==> src/rtl/uart_pkg.sv <==
`default_nettype none
// uart_pkg: shared UART constants and receiver state encoding.
// Rev 1.0 - initial release.
package uart_pkg;

    localparam int UART_CLKS_PER_BIT_DEFAULT = 103;
    localparam int UART_DATA_BITS            = 8;

    typedef enum logic [2:0] {
        RX_IDLE      = 3'd0,
        RX_START     = 3'd1,
        RX_DATA      = 3'd2,
        RX_STOP      = 3'd3,
        RX_WAIT_IDLE = 3'd4
    } rx_state_t;

endpackage
`default_nettype wire

==> src/rtl/uart_rx_sync.sv <==
`default_nettype none
// uart_rx_sync: two-flop synchroniser for asynchronous inputs, resets to 1 (idle line).
// Rev 1.0 - initial release.
module uart_rx_sync (
    input  logic clk,
    input  logic resetn,
    input  logic async_in,
    output logic sync_out
);

    logic meta;

    always_ff @(posedge clk) begin
        if (!resetn) begin
            meta     <= 1'b1;
            sync_out <= 1'b1;
        end else begin
            meta     <= async_in;
            sync_out <= meta;
        end
    end

endmodule
`default_nettype wire

==> src/rtl/uart_rx.sv <==
`default_nettype none
// uart_rx: 8N1 UART receiver with mid-bit sampling and a VALID/READY holding register.
// Rev 1.0 - initial release.
module uart_rx
    import uart_pkg::*;
#(
    parameter int CLKS_PER_BIT = UART_CLKS_PER_BIT_DEFAULT,
    parameter int DATA_BITS    = UART_DATA_BITS
) (
    input  logic                 CLK,
    input  logic                 RESETN,
    input  logic                 RX,
    output logic [DATA_BITS-1:0] DATA,
    output logic                 VALID,
    input  logic                 READY,
    output logic                 FRAME_ERR,
    output logic                 OVERRUN
);

    localparam int HALF  = CLKS_PER_BIT / 2;
    localparam int CNT_W = $clog2(CLKS_PER_BIT);
    // Loads are one less than the interval because the counter fires on reaching zero.
    localparam logic [CNT_W-1:0] HALF_LOAD = CNT_W'(HALF - 1);
    localparam logic [CNT_W-1:0] BIT_LOAD  = CNT_W'(CLKS_PER_BIT - 1);
    localparam logic [2:0]       LAST_BIT  = 3'(DATA_BITS - 1);

    rx_state_t            state;
    logic                 rx_s;
    logic [CNT_W-1:0]     baud_cnt;
    logic [2:0]           bit_idx;
    logic [DATA_BITS-1:0] shift;

    uart_rx_sync u_sync (
        .clk      (CLK),
        .resetn   (RESETN),
        .async_in (RX),
        .sync_out (rx_s)
    );

    always_ff @(posedge CLK) begin
        if (!RESETN) begin
            state     <= RX_IDLE;
            baud_cnt  <= '0;
            bit_idx   <= '0;
            shift     <= '0;
            DATA      <= '0;
            VALID     <= 1'b0;
            FRAME_ERR <= 1'b0;
            OVERRUN   <= 1'b0;
        end else begin
            FRAME_ERR <= 1'b0;
            OVERRUN   <= 1'b0;
            if (VALID && READY) begin
                VALID <= 1'b0;
            end

            case (state)
                RX_IDLE: begin
                    if (!rx_s) begin
                        state    <= RX_START;
                        baud_cnt <= HALF_LOAD;
                    end
                end

                RX_START: begin
                    if (baud_cnt == '0) begin
                        baud_cnt <= BIT_LOAD;
                        bit_idx  <= '0;
                        state    <= rx_s ? RX_IDLE : RX_DATA;
                    end else begin
                        baud_cnt <= baud_cnt - 1'b1;
                    end
                end

                RX_DATA: begin
                    if (baud_cnt == '0) begin
                        baud_cnt <= BIT_LOAD;
                        shift    <= {rx_s, shift[DATA_BITS-1:1]};
                        if (bit_idx == LAST_BIT) begin
                            state <= RX_STOP;
                        end else begin
                            bit_idx <= bit_idx + 1'b1;
                        end
                    end else begin
                        baud_cnt <= baud_cnt - 1'b1;
                    end
                end

                RX_STOP: begin
                    if (baud_cnt == '0) begin
                        if (rx_s) begin
                            state <= RX_IDLE;
                            // A same-cycle handshake frees the register, so the new byte lands.
                            if (VALID && !READY) begin
                                OVERRUN <= 1'b1;
                            end else begin
                                DATA  <= shift;
                                VALID <= 1'b1;
                            end
                        end else begin
                            FRAME_ERR <= 1'b1;
                            state     <= RX_WAIT_IDLE;
                        end
                    end else begin
                        baud_cnt <= baud_cnt - 1'b1;
                    end
                end

                RX_WAIT_IDLE: begin
                    if (rx_s) begin
                        state <= RX_IDLE;
                    end
                end

                default: state <= RX_IDLE;
            endcase
        end
    end

endmodule
`default_nettype wire

==> config.mk <==
export PLATFORM = asap7
export DESIGN_NAME = uart_rx
export DESIGN_NICKNAME = d
export VERILOG_FILES = /design/src/rtl/uart_pkg.sv /design/src/rtl/uart_rx_sync.sv /design/src/rtl/uart_rx.sv
export SDC_FILE = /design/constraint.sdc
export NUM_CORES = 1
export LEC_CHECK = 0
export BUFFER_PORTS_ARGS = -buffer_cell BUFx2_ASAP7_75t_R
export CORE_MARGIN = 1
export CORE_UTILIZATION = 60
export CORNER = BC
export DETAILED_ROUTE_END_ITERATION = 12
export GPL_TIMING_DRIVEN = 0
export PLACE_DENSITY = 0.82
export SYNTH_ARGS = -nofsm -noshare
export SYNTH_HDL_FRONTEND = slang
export SYNTH_HIERARCHICAL = 1
export SYNTH_MINIMUM_KEEP_SIZE = 0
export SYNTH_SLANG_ARGS = --single-unit
==> constraint.sdc <==
# times in ps, capacitances in fF
create_clock -name CLK -period 422 [get_ports CLK]
set_clock_uncertainty 10 [all_clocks]
set_input_delay 42.2 -clock CLK [delete_from_list [all_inputs] [get_ports CLK]]
set_output_delay 42.2 -clock CLK [all_outputs]
set_load 1 [all_outputs]
==> impl_metrics.toml, run 1 <==
[logic_synthesis]
netlist_area_sq_um = 24.38
synthCells = 190
synth-main-ff-cell = "DFFHQNx1"
ys_warn_count = 33
synth_top_area_share_pct = 40.67
synthTopCellsByArea = "DFFHQNx1, OA211x2, AO21x1, INVx1, OA21x2"
synthesis.nets = 194
synth-seq-area-share_pct = 40.67
ys_ff_latch = 34
synthArstFlopShare_pct = 0
synth.distinct_cells = 29
synth_top_area_cell = "DFFHQNx1"
synth.avg_cell_area_sq_um = 0.1283

[critical_path]
cp-end-kind = "flop"
path_class = "flop to flop"
worstRegToRegCells = 5
worstPathRequired_ps = 443
cp_max_fo = 10
critPathLaunch = "baud_cnt[2]"
worstReg2RegStart = "baud_cnt[2]"
rrSetupSlack_ps = 211
reg2reg_to = "DATA[6]"
worstPathArrival_ps = 232
critPathLaunchType = "flop"

[sta]
rsz0062_at_grt = "no"
setup_viol = 0
period_minus_slack_ps = 210.9
worst_slew_pin_slew_ps = 49.32
post-route-period-util_pct = 49.97
drv_slew = 0
slew_headroom_pct = 84.59
hold_viol_final = 0
max_freq_mhz = 4742
fin_tns_setup_ps = 0
fin_ws_ps = 211.1

[placement]
gp_congestion = 0.4706
dp_worst_setup_slack_ps = 208.8
post-dp-hpwl_um = 312.7
io_buffers = 14

[cts]
worstSkewPairLatency_ps = 38
ctsLongestPathBuffers = 2
htree_num_levels = 2
clk_pin_slew_worst_paths_ps = 24
root_buffer = "BUFx2"
cts_tree = "built"
cts_sinks = 34
cts_buffers = 5

[floorplanning]
fp.coreArea_sq_um = 39.23
start_util_pct = 62.13
die_x_um = 8.374
io_pins = 15
dieArea_sq_um = 70.12
die_h_um = 8.374
row_count = 23

[global_routing]
grt_overflow = 0
track_usage_pct = 7.938
grt_pass1_vias = 1591
grt_max_degree = 12
grt_first_pass_wirelength_um = 686

[cells_and_area]
syn_to_final_growth_pct = 14.71
mostFrequentLayoutCells = "DFFHQNx1, INVx1, BUFx2"
final_layout_size_suffix_gt1_share_pct = 39.44
antenna_cells = 0
nNetsFinal = 216
nFillCells = 217
final_common_cell = "DFFHQNx1"
postLayoutCoreUtil_pct = 71.27

[worst_hold_path]
hold_depth = 2
min_to = "u_sync/sync_out"
worstHoldStart = "RESETN"
hold_class = "primary input to flop"

[run]
cap_violations = 0

[drt]
first_iter_violations = 26
drt_wl_total_um = 423
drc_errors = 0
wire_per_inst_um = 1.633
wl_m4_um = 32
wl_m2_um = 161
antenna_left = 0
viasPerCell = 6.413
vias = 1661
m3_length_um = 217
dr.pass1.iters = 3

[pwr]
ir_worst_vdd_v = 0.005902
power.density_nw_per_um2 = 15000
leakagePower_uw = 0.01981

[outcome]
status = "finished clean"
sequential cells by signal, indices dropped and copies added (netlist names):
signal and flops:
FRAME_ERR 1, OVERRUN 1, u_sync/sync_out 1, DATA 8, shift 8, bit_idx 3, VALID 1, u_sync/meta 1
state 3, baud_cnt 7
Yosys cell counts (5+ instances only):
master	instances
NOR2x1	7
AOI21x1	5
NAND2x1	9
OA21x2	13
AND2x2	8
AO21x1	17
AND3x1	10
INVx1	31
AND4x1	7
BUFx2	6
DFFHQNx1	34
OA211x2	18
stage by stage:
| stage | cell area (sq um) | power [uW] | hold WS, ps | std cells |
|---|---|---|---|---|
| after floorplan | 24.38 | 294.2 | 23.20 | 190 |
| after global placement | 26.74 | 307.1 | 23.71 | 250 |
| after detailed placement | 26.74 | 309.4 | 24.03 | 250 |
| after CTS | 27.89 | 418.9 | 0.3634 | 258 |
| after global routing | 27.96 | 428.8 | 6.251 | 259 |
| final | 27.96 | 419.5 | 7.177 | 259 |
critical path, cell delays in order (launching register included):
cell and delay (ps):
DFFHQNx1 52, AND5x2 40, AND5x2 41, BUFx3 24, AO21x1 15, OA211x2 19
routing by layer:
| metal | vias up | part of all wire [%] | GRT usage [%] |
|---|---|---|---|
| M1 | 689 | - | - |
| M2 | 880 | 38 | 16.54 |
| M3 | 77 | 51 | 16.78 |
| M4 | 15 | 7.6 | 2.238 |
| M5 | 0 | 2.6 | 3.050 |
| M6 | 0 | 0 | 0 |
| M7 | - | 0 | 0 |
how the worst max path moves through the flow:
stage | endpoint | slack, ps | cells past startpoint
floorplan | baud_cnt[1] | 220 | 5
finish | DATA[6] | 211 | 5
detailed placement | baud_cnt[1] | 209 | 5
CTS | DATA[3] | 213 | 5
global route | DATA[3] | 206 | 5
global placement | baud_cnt[1] | 212 | 5
logic make-up after synthesis:
family | count (synthesis) | synth area share, %
compound gates | 58 | 25.06
xor+xnor | 2 | 1.316
buf+inv | 43 | 10.23
flops | 34 | 40.67
simple gates | 53 | 22.73
what timing repair did:
item,in CTS,in global routing
resized for setup,0,0
endpoints found under the hold margin,0,1
hold buffers,0,1
setup buffers,0,0
where the power goes:
part / total, uW / internal (uW) / switching, uW
clock: 113 / 69.0 / 44.0
sequential: 150 / 140 / 10.4
combinational: 157 / 70.1 / 86.4
layout make-up:
type                    instances  area, sq um  area share [%]
inverters                      32        1.414           5.057
multi-input cells             113        11.97           42.81
repair buffers                 15        1.094           3.910
well taps                      46        1.341           4.797
clock buffers                   8        1.152           4.119
plain buffers                  11        1.079           3.858
flip-flops and latches         34        9.914           35.45
Note: power is estimated with default switching activity, not from simulation.
==> run 2: changes to the inputs <==
- CORE_UTILIZATION: 60 -> 59
- PLACE_DENSITY: 0.82 -> 0.8
- clock period: 422 -> 210 ps (I/O delays scaled with it)
==> impl_metrics.toml, run 2 (synthesis results as in run 1) <==
[cts]
ctsLongestPathBuffers = 2
cts_buffers = 5
cts_sinks = 34
cts_tree = "built"
root_buffer = "BUFx2"
clk_pin_slew_worst_paths_ps = 23
htree_num_levels = 2
worstSkewPairLatency_ps = 37

[floorplanning]
dieArea_sq_um = 71.01
io_pins = 15
die_h_um = 8.427
die_x_um = 8.427
fp.coreArea_sq_um = 39.57
start_util_pct = 61.61
row_count = 23

[pwr]
p_switching_uw = 278.0
leakagePower_uw = 0.02024
power.density_nw_per_um2 = 28590
pwr-share-seq_pct = 37.1
combPwrFrac_pct = 40.2
finalPower_uw = 811.1
p_int_uw = 533.1
ir_worst_vdd_v = 0.01067
clock_power_share_pct = 22.6
p_sw_share_pct = 34.27

[critical_path]
worstPathRequired_ps = 230
critPathLaunch = "baud_cnt[0]"
worstPathArrival_ps = 225
critPathLaunchType = "flop"
cp-end-kind = "flop"
cp_max_fo = 10
worstReg2RegStart = "baud_cnt[0]"
path_class = "flop to flop"

[sta]
whs_ps = 5.313
max_freq_mhz = 4874
drv_slew = 0
hold_viol_final = 0
worst_slew_pin_slew_ps = 48.21
slew_headroom_pct = 84.93
setup_viol = 0
rsz0062_at_grt = "no"
period_minus_slack_ps = 205.2
post-route-period-util_pct = 97.69

[global_routing]
track_usage_pct = 7.844
grt_max_degree = 11
grt_overflow = 0
grt_pass1_vias = 1594
grt_first_pass_wirelength_um = 691

[drt]
first_iter_violations = 17
wire_per_inst_um = 1.549
vias = 1715
viasPerCell = 6.447
dr.pass1.iters = 3
antenna_left = 0
drt_wl_total_um = 412
drc_errors = 0

[run]
cap_violations = 0

[placement]
dpl.cell_count = 250
post-dp-hpwl_um = 302.2
io_buffers = 14
gp_congestion = 0.4832

[outcome]
status = "finished clean"

[cells_and_area]
nFillCells = 204
reg.largest.list = "DATA x8, shift x8, baud_cnt x7"
syn_to_final_growth_pct = 16.39
layout.cells.non_filler = 266
final_layout_size_suffix_gt1_share_pct = 42.27
area.sequential_sq_um = 9.944
mostFrequentLayoutCells = "DFFHQNx1, BUFx2, INVx1"
nNetsFinal = 224
multi_input_area_sq_um = 11.97
antenna_cells = 0

[worst_hold_path]
hold_class = "primary input to flop"
worstHoldStart = "READY"
## run 2: power groups by stage
stage / clock network (uW) / logic, uW / registers [uW]
final: 184 / 326 / 301
after floorplan: 0 / 282 / 310
after global placement: 0 / 306 / 311
after global routing: 191 / 340 / 303
after detailed placement: 0 / 311 / 312
after CTS: 185 / 314 / 301
## run 2: worst max-delay path, stage by stage (launching register included)
cell and delay [ps]:
DFFHQNx1 42, BUFx6f 16, AND5x2 31, AND5x2 42, BUFx4f 22, AO21x1 13
OA211x2 20
## run 2: what timing repair did
item	in CTS	in global routing
hold buffers	6	0
setup endpoints to repair	0	8
setup buffers	0	3
hold endpoints to repair	3	0
resized for setup	0	3
## run 2: layout make-up
type	count	area share, %
timing repair buffer	23	6.064
buffer	11	3.905
tap	46	4.728
sequential	34	35.05
multi-input combinational	113	42.19
clock buffer	7	3.083
inverter	32	4.985
## run 2: worst paths after layout
path                            slack (ps)               to  cells after the start
worst min register to register          24  u_sync/sync_out                      1
worst max register to register           5          DATA[4]                      6
worst min-delay path                     5          OVERRUN                      4
worst max-delay path                     5          DATA[4]                      6
## run 2: metal layers
layer,global-route usage (%),wire length [um]
M5,2.583,9
M6,0,0
M7,0,0
M3,16.44,215
M4,2.641,37
M2,16.57,150
## run 2: stage by stage
step	setup TNS [ps]	worst slack, ps	utilization, %	area [sq um]
6_report	0	4.846	71.70	28.37
5_1_grt	0	0.2965	71.70	28.37
4_1_cts	0	1.376	70.89	28.05
3_5_place_dp	-2.027	-1.563	67.58	26.74
3_3_place_gp	0	0.3783	67.58	26.74
2_1_floorplan	0	8.050	-	24.38
==> run 3: changes to the inputs <==
- BUFFER_PORTS_ARGS: -buffer_cell BUFx2_ASAP7_75t_R -> unset
- CORE_UTILIZATION: 59 -> 60
- DONT_BUFFER_PORTS: unset -> 1
- PLACE_DENSITY: 0.8 -> 0.78
==> impl_metrics.toml, run 3 (synthesis results as in run 1) <==
[critical_path]
critPathLaunchType = "flop"
cp_max_fo = 10
crit_family = "simple AND/OR/NAND/NOR gates"
worstPathRequired_ps = 231
cp-end-kind = "flop"
critPathMaxStageDelay_ps = 42
path_class = "flop to flop"
worstPathArrival_ps = 226
cp_cell_sequence = "BUFx6f > AND5x2 > AND5x2 > BUFx4f > AO21x1 > OA211x2"
crit_slowest_cell = "AND5x2"
crit_top_cell = "AND5x2"
critPathBufInv = 2

[run]
cap_violations = 0

[drt]
antenna_left = 0
drt_wl_total_um = 413
wl_m4_um = 37
wire_per_inst_um = 1.632
wl_m2_um = 160
m3_length_um = 200
vias = 1695
drc_errors = 0
dr.pass1.iters = 2
first_iter_violations = 25
viasPerCell = 6.700

[sta]
rsz0062_at_grt = "no"
hold_viol_final = 0
post-route-period-util_pct = 97.96
worst_slew_pin_slew_ps = 51.64
whs_ps = 2.455
period_minus_slack_ps = 205.7
setup_viol = 0
drv_slew = 0
max_freq_mhz = 4861
slew_headroom_pct = 83.86

[cts]
root_buffer = "BUFx2"
htree_num_levels = 2
ctsLongestPathBuffers = 2
clk_pin_slew_worst_paths_ps = 25
cts_sinks = 34
cts_buffers = 5
cts_tree = "built"
worstSkewPairLatency_ps = 38

[pwr]
ir_worst_vdd_v = 0.009880
p_sw_share_pct = 33.23
combPwrFrac_pct = 37.6
pwr-share-seq_pct = 35.6
p_int_uw = 564.7
finalPower_uw = 845.7
power.density_nw_per_um2 = 30640
leakagePower_uw = 0.01956
p_switching_uw = 281.0
clock_power_share_pct = 26.8

[placement]
post-dp-hpwl_um = 287.1
dpl.cell_count = 236
io_buffers = 0
gp_congestion = 0.4774

[cells_and_area]
syn_to_final_growth_pct = 13.22
final_layout_size_suffix_gt1_share_pct = 38.65
layout.cells.non_filler = 253
mostFrequentLayoutCells = "DFFHQNx1, INVx1, BUFx2"
antenna_cells = 0
reg.largest.list = "DATA x8, shift x8, baud_cnt x7"
final_common_cell = "DFFHQNx1"
postLayoutCoreUtil_pct = 70.35
nNetsFinal = 210

[global_routing]
grt_pass1_vias = 1584
grt_first_pass_wirelength_um = 688
grt_max_degree = 12
grt_overflow = 0
track_usage_pct = 7.866

[floorplanning]
io_pins = 15
die_h_um = 8.374
fp.coreArea_sq_um = 39.23
row_count = 23
start_util_pct = 62.13
die_x_um = 8.374
dieArea_sq_um = 70.12

[outcome]
status = "finished clean"

[worst_hold_path]
hold_class = "primary input to flop"
==> run 3: what timing repair did <==
action                                  CTS  global route
setup buffers                             0             1
endpoints found under the hold margin    18             0
endpoints found under the setup margin    0             9
hold buffers                              8             0
gates resized for setup                   0             3
==> run 3: layer usage <==
metal  global-route usage [%]  vias to the layer above  part of all wire (%)
M2                      17.66                      899                    39
M3                      15.28                      104                    48
M6                          0                        0                     0
M7                          0                        -                     0
M1                          -                      677                     -
M5                      3.240                        0                   3.6
M4                      2.359                       15                   9.0
==> run 3: final cells by class <==
cell class	instances	area, sq um
buffer	11	1.108
clock buffer	8	1.152
fill	198	11.63
multi-input combinational	113	11.97
timing repair buffer	9	0.6707
tap	46	1.341
inverter	32	1.414
sequential	34	9.944
==> run 3: through the flow <==
stage	setup TNS, ps	area [sq um]	setup slack [ps]
3_3_place_gp	-1.455	25.72	-0.8296
5_1_grt	0	27.60	1.163
4_1_cts	0	27.45	0.8688
3_5_place_dp	-11.64	25.72	-2.460
6_report	0	27.60	4.294
2_1_floorplan	0	24.38	8.050
==> run 3: power groups by stage <==
stage / logic, uW / clock network (uW) / registers [uW]
4_1_cts: 313 / 228 / 301
3_3_place_gp: 305 / 0 / 311
6_report: 318 / 226 / 301
2_1_floorplan: 282 / 0 / 310
3_5_place_dp: 306 / 0 / 312
5_1_grt: 329 / 233 / 303
==> run 3: final timing paths <==
path,from,slack [ps],cells past startpoint,endpoint
min,RX,2,5,u_sync/meta
max reg2reg,baud_cnt[0],4,6,DATA[1]
max,baud_cnt[0],4,6,DATA[1]
min reg2reg,u_sync/meta,35,2,u_sync/sync_out
==> run 3: worst register-to-register path, stage by stage (launching register included) <==
cell and delay [ps]:
DFFHQNx1 42, BUFx6f 16, AND5x2 31, AND5x2 43
BUFx4f 23, AO21x1 15, OA211x2 19
